**src/rtl/packet_arbiter_pkg.sv**
```systemverilog
// packet_arbiter_pkg: state encoding and default sizing for packet_arbiter.
package packet_arbiter_pkg;
  typedef enum logic {ARB_IDLE, ARB_LOCKED} arb_state_t;
  localparam int DEFAULT_NUM_SOURCES = 4;
  localparam int DEFAULT_TIMEOUT_CYCLES = 16;
  localparam int GRANT_WIDTH = $clog2(DEFAULT_NUM_SOURCES);
endpackage

```
**src/rtl/packet_pkg.sv**
```systemverilog
// packet_pkg: beat geometry shared by the packet datapath blocks.
package packet_pkg;
  localparam int packet_width_bits = 32;
  localparam int byte_enable_width_bits = packet_width_bits / 8;
endpackage

```
**src/rtl/packet_arbiter_picker.sv**
```systemverilog
// round_robin_picker: combinational pick of the first requester after last_grant, with wrap.
module round_robin_picker #(
  parameter int N = 4,
  parameter int W = $clog2(N)
) (
  input  logic [N-1:0] request,
  input  logic [W-1:0] last_grant,
  output logic [W-1:0] grant,
  output logic         any_request
);
  logic [W-1:0] idx;
  always_comb begin
    grant = last_grant;
    idx = '0;
    for (int k = N; k >= 1; k--) begin
      idx = W'((int'(last_grant) + k) % N);
      grant = request[idx] ? idx : grant;
    end
  end
  assign any_request = |request;
endmodule

```
**src/rtl/packet_arbiter.sv**
```systemverilog
// packet_arbiter: packet-granular round-robin arbiter feeding payload_aligner; PACKET_ARBITER_TIMEOUT_EN adds a stall watchdog and oTimeout.
module packet_arbiter
  import packet_arbiter_pkg::*;
#(
  parameter int NUM_SOURCES = DEFAULT_NUM_SOURCES,
  parameter int DATA_WIDTH = packet_pkg::packet_width_bits,
  parameter int BE_WIDTH = packet_pkg::byte_enable_width_bits,
  parameter int TIMEOUT_CYCLES = DEFAULT_TIMEOUT_CYCLES
) (
  input  logic                             iClk,
  input  logic                             iReset,
  input  logic [NUM_SOURCES-1:0]           iValid,
  input  logic [NUM_SOURCES*DATA_WIDTH-1:0] iPacket,
  input  logic [NUM_SOURCES-1:0]           iSop,
  input  logic [NUM_SOURCES-1:0]           iEop,
  input  logic [NUM_SOURCES*BE_WIDTH-1:0]  iByte_enable,
  output logic [NUM_SOURCES-1:0]           oReady,
  output logic                             oValid,
  output logic [DATA_WIDTH-1:0]            oPacket,
  output logic                             oSop,
  output logic                             oEop,
  output logic [BE_WIDTH-1:0]              oByte_enable,
  output logic [$clog2(NUM_SOURCES)-1:0]   oGrant,
`ifdef PACKET_ARBITER_TIMEOUT_EN
  output logic                             oTimeout,
`endif
  output logic                             oProtocol_err
);
  localparam int GW = $clog2(NUM_SOURCES);
  arb_state_t state;
  logic [GW-1:0] last_grant, pick;
  logic any_request, first, xfer, src_sop, src_eop;
  logic [DATA_WIDTH-1:0] src_packet;
  logic [BE_WIDTH-1:0] src_be;
  if (NUM_SOURCES < 2 || NUM_SOURCES > 16 || TIMEOUT_CYCLES < 2 || TIMEOUT_CYCLES > 255) begin : g_bad_params
    $error("packet_arbiter: parameter out of range");
  end
  round_robin_picker #(.N(NUM_SOURCES), .W(GW)) u_picker (
    .request(iValid & iSop),
    .last_grant(last_grant),
    .grant(pick),
    .any_request(any_request)
  );
  // while locked, last_grant is the source that owns the stream
  assign xfer = (state == ARB_LOCKED) && iValid[last_grant];
  assign src_sop = iSop[last_grant];
  assign src_eop = iEop[last_grant];
  assign src_packet = DATA_WIDTH'(iPacket >> (int'(last_grant) * DATA_WIDTH));
  assign src_be = BE_WIDTH'(iByte_enable >> (int'(last_grant) * BE_WIDTH));
  assign oReady = (state == ARB_LOCKED) ? NUM_SOURCES'(1) << last_grant : '0;
`ifdef PACKET_ARBITER_TIMEOUT_EN
  logic [7:0] stall_cnt;
  logic timeout;
  assign timeout = (state == ARB_LOCKED) && !iValid[last_grant] && stall_cnt == 8'(TIMEOUT_CYCLES - 1);
`endif
  always_ff @(posedge iClk) begin
    if (iReset) begin
      state <= ARB_IDLE;
      last_grant <= GW'(NUM_SOURCES - 1);
      oGrant <= '0;
      first <= 1'b0;
      oValid <= 1'b0;
      oPacket <= '0;
      oSop <= 1'b0;
      oEop <= 1'b0;
      oByte_enable <= '0;
      oProtocol_err <= 1'b0;
`ifdef PACKET_ARBITER_TIMEOUT_EN
      stall_cnt <= '0;
      oTimeout <= 1'b0;
`endif
    end else begin
      oValid <= xfer;
      oProtocol_err <= xfer && src_sop && !first;
      if (xfer) begin
        oPacket <= src_packet;
        oSop <= src_sop;
        oEop <= src_eop;
        oByte_enable <= src_be;
        first <= 1'b0;
      end
      if (state == ARB_IDLE && any_request) begin
        state <= ARB_LOCKED;
        last_grant <= pick;
        oGrant <= pick;
        first <= 1'b1;
      end else if (xfer && src_eop) begin
        state <= ARB_IDLE;
      end
`ifdef PACKET_ARBITER_TIMEOUT_EN
      oTimeout <= timeout;
      stall_cnt <= (state == ARB_LOCKED && !xfer) ? stall_cnt + 8'd1 : '0;
      // close the abandoned packet with an empty eop beat so the aligner flushes
      if (timeout) begin
        oValid <= 1'b1;
        oPacket <= '0;
        oSop <= 1'b0;
        oEop <= 1'b1;
        oByte_enable <= '0;
        stall_cnt <= '0;
        state <= ARB_IDLE;
      end
`endif
    end
  end
endmodule

```
**config.mk**
```make
export PLATFORM = asap7
export DESIGN_NAME = packet_arbiter
export DESIGN_NICKNAME = d
export VERILOG_FILES = /design/src/rtl/packet_arbiter_pkg.sv /design/src/rtl/packet_pkg.sv /design/src/rtl/packet_arbiter_picker.sv /design/src/rtl/packet_arbiter.sv
export SDC_FILE = /design/constraint.sdc
export NUM_CORES = 1
export LEC_CHECK = 0
export BUFFER_PORTS_ARGS = -buffer_cell BUFx4_ASAP7_75t_R
export CAP_MARGIN = 20
export CORE_MARGIN = 2
export CORE_UTILIZATION = 25
export CORNER = TC
export CTS_CLUSTER_SIZE = 25
export DETAILED_ROUTE_END_ITERATION = 10
export MAX_ROUTING_LAYER = M5
export PLACE_DENSITY = 0.49
export SLEW_MARGIN = 20
export SYNTH_ARGS = -nofsm -noshare
export SYNTH_HDL_FRONTEND = slang
export SYNTH_SLANG_ARGS = --single-unit
```
**constraint.sdc**
```tcl
# times in ps, capacitances in fF
create_clock -name iClk -period 280 [get_ports iClk]
set_input_delay 56 -clock iClk [delete_from_list [all_inputs] [get_ports iClk]]
set_output_delay 56 -clock iClk [all_outputs]
set_load 1 [all_outputs]
```
==> impl_metrics.env, run 1 <==
export IMPL_status="complete, but fails checks"
export IMPL_slew_headroom_pct=79.9
export IMPL_yosysMostFrequentCell="INVx1"
export IMPL_crit_required_ps=325
export IMPL_wl_m4_um=162
export IMPL_yosysSeqAreaShare_pct=26.4
export IMPL_ys_warn_count=1
export IMPL_cap_violations=0
export IMPL_synth_commonest_cells="125 x INVx1, 84 x NAND2x1, 78 x OA211x2"
export IMPL_n_antenna_cell=0
export IMPL_totalWireLength_um=1860
export IMPL_synth_top_area_share_pct=26.4
export IMPL_synth_area_leaders="DFFHQNx1 26%, OA211x2 18%, NAND2x1 14%"
export IMPL_core_area_um2=199
export IMPL_place_congestion=0.575
export IMPL_grt_max_degree=47
export IMPL_drt_wirelength_per_cell_um=2.26
export IMPL_grt_pass1_wl_um=2760
export IMPL_synth_top_area_cell="DFFHQNx1"
export IMPL_syn_num_nets=649
export IMPL_wl_m3_um=771
export IMPL_drt_iter0_drc=64
export IMPL_holdBufCountCts=0
export IMPL_path_clk_slew_ps=26
export IMPL_io_pin_count=204
export IMPL_grt_pass1_vias=5000
export IMPL_cts_buffers=5
export IMPL_first_pass_iters=3
export IMPL_fp_row_count=52
export IMPL_worstPathArrival_ps=340
export IMPL_power_mw=0.714
export IMPL_route_detailed_drc=0
export IMPL_dp_cells=785
export IMPL_peakVddDrop_mv=2.18
export IMPL_rsz0062_at_grt="yes"
export IMPL_max_freq_mhz=3390
export IMPL_gr_total_overflow=0
export IMPL_syn_inst=491
export IMPL_drtAntennaViolNets=0
export IMPL_synthArstFlopShare_pct=0
export IMPL_dieArea_um2=333
export IMPL_hold_class="input pin to register"
export IMPL_crit_start="last_grant[1]"
export IMPL_ys_ff_latch=46
export IMPL_insertion_delay_ps=58
export IMPL_die_w_um=18.2
export IMPL_final_nets=874
export IMPL_worstSetupStartpointType="register"
export IMPL_start_util_pct=25.5
export IMPL_cts_tree="done"
export IMPL_min_period_over_period_pct=105
export IMPL_worst_slack_ps=-14.6
export IMPL_clock_path_buffers=2
export IMPL_synth_area_per_cell_um2=0.103
export IMPL_period_minus_slack_ps=295
export IMPL_violations="negative setup slack"
export IMPL_hold_viol_final=0
export IMPL_r2r_start="last_grant[1]"
export IMPL_htreeDepth=2
export IMPL_setup_viol=41
export IMPL_fin_worst_skew_ps=3.43
export IMPL_hpwlAfterDp_um=1460
export IMPL_vias=5065
export IMPL_cts_root_buf="BUFx4"
export IMPL_p_leak_nw=80.8
export IMPL_grt_total_usage_pct=8.45
export IMPL_end_kind="register"
export IMPL_avgViaCountPerCell=6.17
export IMPL_stdcell_count=821
export IMPL_die_y_um=18.2
export IMPL_wl_m2_um=760
export IMPL_power_density_nw_per_um2=9090
export IMPL_area_delta_synth_final_pct=55.0
export IMPL_cts_sinks=46
export IMPL_hp_start="iReset"
export IMPL_numPortBuffers=203
export IMPL_maxSlewViolCount=0
export IMPL_tightest_slew_ps=64.4
export IMPL_drive_gt1_share_pct=49.9
export IMPL_synthFlopType="DFFHQNx1"
export IMPL_crit_path_max_fanout=13
export IMPL_synth_area_um2=50.7
export IMPL_synth_cell_type_count=23
export IMPL_critical_path_class="register to register"
==> final timing paths <==
kind / to / slack [ps] / cells past startpoint
setup / recovery: oPacket[1] / -15 / 7
hold / removal: oGrant[1] / 15 / 2
setup reg to reg: oPacket[1] / -15 / 7
hold reg to reg: oPacket[13] / 51 / 1
==> where the power goes <==
group	leakage, nW	switching (mW)	internal, mW
Combinational	69.6	0.151	0.212
Clock	0.801	0.0613	0.0430
Sequential	10.4	0.0160	0.231
==> layout by cell type (no fill, tap or decap), drive strengths merged <==
cell type,count
AND2,4
AND3,8
AO21,7
AO222,1
AO32,2
AOI21,4
BUF,262
DFFHQN,46
INV,126
NAND2,84
NAND3,1
NOR2,3
OA21,5
OA211,78
OA31,1
OAI21,38
OAI22,2
OR2,1
OR3,39
OR4,5
==> area by class of cell <==
cell class | instances | area [µm²]
fill | 1077 | 120
multi-input combinational | 283 | 28.9
timing repair buffer | 254 | 26.9
sequential | 46 | 13.5
inverter | 126 | 5.57
tap | 104 | 3.03
clock buffer | 8 | 0.729
==> metrics by stage <==
step                      TNS (ps)  hold WS [ps]  setup slack, ps  utilization (%)  area [µm²]
after floorplan                  0          50.2             11.2                -        50.7
after global placement           0          51.3             2.72             37.3        74.1
after detailed placement    -0.137          51.5           -0.137             37.3        74.1
after CTS                     -274          10.7            -16.0             38.9        77.2
after global routing          -713          10.6            -21.9             39.6        78.6
final                         -419          14.8            -14.6             39.6        78.6
==> cells by family (layout without fill, tap and decap cells) <==
family | count (synthesis) | count (layout) | share of synthesized area, %
and+or+nand+nor | 145 | 145 | 25.3
buffers and inverters | 162 | 388 | 16.6
AOI/OAI and AO/OA | 138 | 138 | 31.6
DFF | 46 | 46 | 26.4
==> flip-flops by register name, indices dropped and copies added (netlist names) <==
register / flops
oPacket: 32
oByte_enable: 4
last_grant: 2
oGrant: 2
first: 1
oEop: 1
oProtocol_err: 1
oSop: 1
oValid: 1
state: 1
==> critical path, cell delays in order (launching register included) <==
cell and delay, ps:
DFFHQNx3 68, BUFx3 27, NAND2x1 10, OA211x2 36, OR4x2 61, BUFx6f 30, OR3x1 34, OAI21x1 9
==> per-layer routing <==
layer,vias up,share of wire (%),GRT usage [%]
M1,2044,-,-
M2,2586,41,14.3
M3,307,41,11.3
M4,128,8.7,3.00
M5,0,8.9,3.57
M6,0,0,-
M7,-,0,-
==> repair_timing <==
item,in CTS,in global routing
endpoints found under the setup margin,5,45
gates cloned,5,4
pin swaps,3,4
setup buffers,11,10
gates resized for setup,19,15
Note: power is estimated with default switching activity, not from simulation.
==> run 2: changes to the inputs <==
--- a/config.mk
+++ b/config.mk
@@ -13,7 +13,7 @@
 export CTS_CLUSTER_SIZE = 25
 export DETAILED_ROUTE_END_ITERATION = 10
 export MAX_ROUTING_LAYER = M5
-export PLACE_DENSITY = 0.49
+export PLACE_DENSITY = 0.51
 export SLEW_MARGIN = 20
 export SYNTH_ARGS = -nofsm -noshare
 export SYNTH_HDL_FRONTEND = slang
==> constraint.sdc (replaced) <==
# times in ps, capacitances in fF
create_clock -name iClk -period 250 [get_ports iClk]
set_input_delay 50 -clock iClk [delete_from_list [all_inputs] [get_ports iClk]]
set_output_delay 50 -clock iClk [all_outputs]
set_load 1 [all_outputs]
==> impl_metrics.env, run 2 (same netlist as run 1, synthesis figures left out) <==
export IMPL_status="complete, but fails checks"
export IMPL_violations="negative setup slack"
export IMPL_final_common_cell="BUFx4"
export IMPL_p_clk_share_pct=16.8
export IMPL_die_y_um=18.2
export IMPL_r2r_start="last_grant[1]"
export IMPL_mostFrequentLayoutCells="207 x BUFx4, 124 x INVx1, 83 x NAND2x1"
export IMPL_dieArea_um2=333
export IMPL_drt_iter0_drc=115
export IMPL_first_pass_iters=4
export IMPL_final_cell_area_um2=77.5
export IMPL_start_util_pct=25.5
export IMPL_die_w_um=18.2
export IMPL_rsz0062_at_grt="yes"
export IMPL_wl_m2_um=685
export IMPL_drive_gt1_share_pct=49.3
export IMPL_core_area_um2=199
export IMPL_hold_class="input pin to register"
export IMPL_final_nets=867
export IMPL_cts_root_buf="BUFx4"
export IMPL_pwr_share_comb_pct=48.4
export IMPL_totalWireLength_um=1810
export IMPL_worstSetupStartpointType="register"
export IMPL_worstPathArrival_ps=337
export IMPL_insertion_delay_ps=58
export IMPL_htreeDepth=2
export IMPL_dpl_cell_area_um2=74.8
export IMPL_fp_row_count=52
export IMPL_wl_m3_um=808
export IMPL_peakVddDrop_mv=2.53
export IMPL_regToRegEndpoint="oPacket[18]"
export IMPL_period_minus_slack_ps=291
export IMPL_cts_tree="done"
export IMPL_cap_violations=0
export IMPL_holdPathEnd="oGrant[1]"
export IMPL_r2r_slack_ps=-41
export IMPL_hold_viol_final=0
export IMPL_vias=4987
export IMPL_reg2reg_depth=7
export IMPL_hp_start="iReset"
export IMPL_crit_start="last_grant[1]"
export IMPL_gr_total_overflow=0
export IMPL_largest_reg_flops=32
export IMPL_hold_depth=2
export IMPL_worst_hold_slack_ps=8.80
export IMPL_grt_pass1_vias=4947
export IMPL_worst_slack_ps=-41.5
export IMPL_p_int_mw=0.545
export IMPL_clock_path_buffers=2
export IMPL_drtAntennaViolNets=0
export IMPL_reg_top3="oPacket (32), oByte_enable (4)"
export IMPL_wl_m4_um=142
export IMPL_power_density_nw_per_um2=10300
export IMPL_grt_pass1_wl_um=2710
export IMPL_crit_path_max_fanout=12
export IMPL_end_kind="register"
export IMPL_n_antenna_cell=0
export IMPL_p_leak_nw=78.5
export IMPL_drt_wirelength_per_cell_um=2.22
export IMPL_grt_max_degree=34
export IMPL_avgViaCountPerCell=6.13
export IMPL_fin_worst_skew_ps=3.73
export IMPL_numPortBuffers=203
export IMPL_crit_required_ps=295
export IMPL_path_clk_slew_ps=26
export IMPL_stdcell_count=814
export IMPL_p_switching_mw=0.251
export IMPL_area_delta_synth_final_pct=52.9
export IMPL_cts_sinks=46
export IMPL_fin_util_pct=39.0
export IMPL_place_congestion=0.595
export IMPL_critical_path_class="register to register"
export IMPL_io_pin_count=204
export IMPL_switching_share_pct=31.5
export IMPL_cts_buffers=5
export IMPL_hpwlAfterDp_um=1470
export IMPL_dp_cells=795
export IMPL_max_freq_mhz=3430
export IMPL_grt_total_usage_pct=8.36
export IMPL_largest_register="oPacket"
export IMPL_maxSlewViolCount=0
export IMPL_route_detailed_drc=0
export IMPL_setup_viol=50
export IMPL_tightest_slew_ps=102
export IMPL_tns_ps=-1722
export IMPL_slew_headroom_pct=68.1
export IMPL_min_period_over_period_pct=117
export IMPL_seqPwrFrac_pct=34.8
[run 2: area by class of cell]
type / count / area [µm²]
well taps: 104 / 3.03
flip-flops and latches: 46 / 13.4
clock buffers: 8 / 0.904
multi-input cells: 283 / 28.9
fillers: 1049 / 121
inverters: 126 / 5.54
repair buffers: 247 / 25.7
[run 2: power groups by stage]
| stage | clock network (mW) | logic (mW) | registers (mW) |
|---|---|---|---|
| finish | 0.134 | 0.386 | 0.277 |
| global route | 0.145 | 0.407 | 0.279 |
| CTS | 0.138 | 0.389 | 0.277 |
| detailed placement | 0 | 0.369 | 0.288 |
| global placement | 0 | 0.368 | 0.287 |
| floorplan | 0 | 0.235 | 0.283 |
[run 2: routing by layer]
layer	track usage (%)	vias to the layer above	share of wire, %
M7	-	-	0
M6	-	0	0
M5	3.73	0	9.6
M4	2.66	128	7.8
M3	12.3	281	45
M2	12.9	2548	38
M1	-	2030	-
[run 2: how the worst max path moves through the flow]
stage / end / cells past startpoint
after floorplan: oPacket[15] / 7
after global placement: oProtocol_err / 6
after detailed placement: oPacket[19] / 6
after CTS: oReady[0] / 4
after global routing: oReady[1] / 4
final: oPacket[18] / 7
[run 2: per-stage QoR]
| stage | total power, mW | worst slack, ps |
|---|---|---|
| 2_1_floorplan | 0.519 | -13.9 |
| 3_3_place_gp | 0.655 | -22.9 |
| 3_5_place_dp | 0.657 | -28.7 |
| 4_1_cts | 0.804 | -42.6 |
| 5_1_grt | 0.830 | -50.5 |
| 6_report | 0.796 | -41.5 |
[run 2: worst max-delay path, cell delays in order (launching register included)]
cell and delay [ps]:
DFFHQNx3 68, BUFx3 27, NAND2x1 10, OA211x2 38, OR4x2 59, BUFx6f 28
OR3x1 34, OAI21x1 9
[run 2: timing repair]
item,CTS,global route
hold buffers,0,0
pin swaps,3,5
setup endpoints to repair,48,50
resized for setup,22,9
cloned,4,1
setup buffers,6,1
==> run 3: changes to the inputs <==
--- a/config.mk
+++ b/config.mk
@@ -12,7 +12,6 @@
 export CORNER = TC
 export CTS_CLUSTER_SIZE = 25
 export DETAILED_ROUTE_END_ITERATION = 10
-export MAX_ROUTING_LAYER = M5
 export PLACE_DENSITY = 0.51
 export SLEW_MARGIN = 20
 export SYNTH_ARGS = -nofsm -noshare
==> impl_metrics.env, run 3 (same netlist as run 1, synthesis figures left out) <==
export IMPL_status="complete, but fails checks"
export IMPL_violations="negative setup slack"
export IMPL_final_cell_area_um2=79.4
export IMPL_max_freq_mhz=3460
export IMPL_slowest_delay_ps=79
export IMPL_hold_class="input pin to register"
export IMPL_dp_cells=795
export IMPL_largest_reg_flops=32
export IMPL_tightest_slew_ps=106
export IMPL_cp_num_buf_inv=4
export IMPL_setup_viol=50
export IMPL_numPortBuffers=203
export IMPL_final_common_cell="BUFx4"
export IMPL_cts_root_buf="BUFx4"
export IMPL_worst_slack_ps=-38.7
export IMPL_fp_row_count=52
export IMPL_die_w_um=18.2
export IMPL_reg_top3="oPacket (32), oByte_enable (4)"
export IMPL_route_detailed_drc=0
export IMPL_largest_register="oPacket"
export IMPL_cp_top_family="flip-flops"
export IMPL_rsz0062_at_grt="yes"
export IMPL_start_util_pct=25.5
export IMPL_final_nets=879
export IMPL_fill_cells=1087
export IMPL_htreeDepth=2
export IMPL_end_kind="output pin"
export IMPL_p_leak_nw=82.2
export IMPL_min_period_over_period_pct=115
export IMPL_drt_iter0_drc=62
export IMPL_io_pin_count=204
export IMPL_core_area_um2=199
export IMPL_hpwlAfterDp_um=1450
export IMPL_path_clk_slew_ps=27
export IMPL_grt_pass1_vias=5075
export IMPL_cts_buffers=5
export IMPL_worstPathArrival_ps=239
export IMPL_clock_path_buffers=2
export IMPL_hold_viol_final=0
export IMPL_grt_pass1_wl_um=2770
export IMPL_first_pass_iters=4
export IMPL_power_density_nw_per_um2=10200
export IMPL_drt_wirelength_per_cell_um=2.18
export IMPL_crit_required_ps=200
export IMPL_crit_path_max_fanout=5
export IMPL_die_y_um=18.2
export IMPL_insertion_delay_ps=58
export IMPL_grt_max_degree=55
export IMPL_cap_violations=0
export IMPL_crit_slowest_cell="DFFHQNx3"
export IMPL_peakVddDrop_mv=2.69
export IMPL_mostFrequentLayoutCells="206 x BUFx4, 124 x INVx1, 83 x NAND2x1"
export IMPL_critical_path_class="register to output pin"
export IMPL_grt_total_usage_pct=6.48
export IMPL_maxSlewViolCount=0
export IMPL_totalWireLength_um=1800
export IMPL_cts_tree="done"
export IMPL_dieArea_um2=333
export IMPL_gr_total_overflow=0
export IMPL_area_delta_synth_final_pct=56.6
export IMPL_slew_headroom_pct=67.0
export IMPL_drtAntennaViolNets=0
export IMPL_worstSetupStartpointType="register"
export IMPL_vias=5064
export IMPL_fin_worst_skew_ps=3.65
export IMPL_holdBufCountCts=0
export IMPL_avgViaCountPerCell=6.13
export IMPL_power_mw=0.807
export IMPL_path_cells="BUFx12f > BUFx6f > OR3x1 > INVx1 > BUFx4f"
export IMPL_tns_ps=-1592
export IMPL_n_antenna_cell=0
export IMPL_cts_sinks=46
export IMPL_stdcell_count=826
export IMPL_dpl_cell_area_um2=75.2
export IMPL_drive_gt1_share_pct=50.1
export IMPL_place_congestion=0.532
export IMPL_period_minus_slack_ps=289
==> run 3: cell types whose count changed in the layout (fill, tap and decap cells not counted) <==
| cell | delta |
|---|---|
| BUFx3 | +9 |
| BUFx12f | +4 |
| BUFx10 | -2 |
| BUFx2 | +1 |
| BUFx24 | +1 |
| BUFx4 | -1 |
| INVx2 | -1 |
| INVx5 | +1 |
==> run 3: report_power, final <==
part / switching, mW / internal (mW)
combinational: 0.168 / 0.243
sequential: 0.0178 / 0.258
clock: 0.0685 / 0.0515
==> run 3: final cells by class <==
type                    count  area, µm²  share of cell area, %
flip-flops and latches     46       13.4                   16.9
multi-input cells         283       28.9                   36.4
inverters                 126       5.58                   7.03
well taps                 104       3.03                   3.82
clock buffers               8      0.773                  0.973
repair buffers            259       27.6                   34.8
==> run 3: per-stage QoR <==
| stage | hold slack [ps] | worst slack (ps) | utilization (%) |
|---|---|---|---|
| detailed placement | 51.7 | -25.5 | 37.8 |
| global route | 3.82 | -48.3 | 40.0 |
| floorplan | 44.7 | -13.9 | - |
| finish | 7.45 | -38.7 | 40.0 |
| CTS | 4.78 | -40.5 | 39.6 |
| global placement | 51.2 | -21.6 | 37.8 |
==> run 3: metal layers <==
metal,vias to the layer above,routed length [µm],global-route usage [%]
M4,134,184,3.38
M5,0,165,3.46
M3,334,793,12.2
M7,-,0,0
M1,2054,-,-
M6,0,0,0
M2,2542,655,12.8
==> run 3: path summary, 6_finish.rpt <==
check	startpoint	cells after the start	slack, ps	endpoint
max	last_grant[1]	5	-39	oReady[3]
min	iReset	2	7	oGrant[1]
max reg2reg	last_grant[1]	7	-38	oPacket[9]
min reg2reg	oPacket[23]	1	51	oPacket[23]
==> run 3: worst register-to-register path, stage delays in order, from the launching register on <==
cell and delay, ps:
DFFHQNx3 73, BUFx4f 26, NAND2x1 9, OA211x2 38, OR4x2 55, BUFx6f 30
OR3x1 36, OAI21x1 9
==> run 3: repair_timing <==
action | 4_1_cts | 5_1_grt
setup buffers | 14 | 4
endpoints found under the hold margin | 0 | 0
endpoints found under the setup margin | 48 | 50
pin swaps | 7 | 5
resized for setup | 30 | 8
cloned | 4 | 1
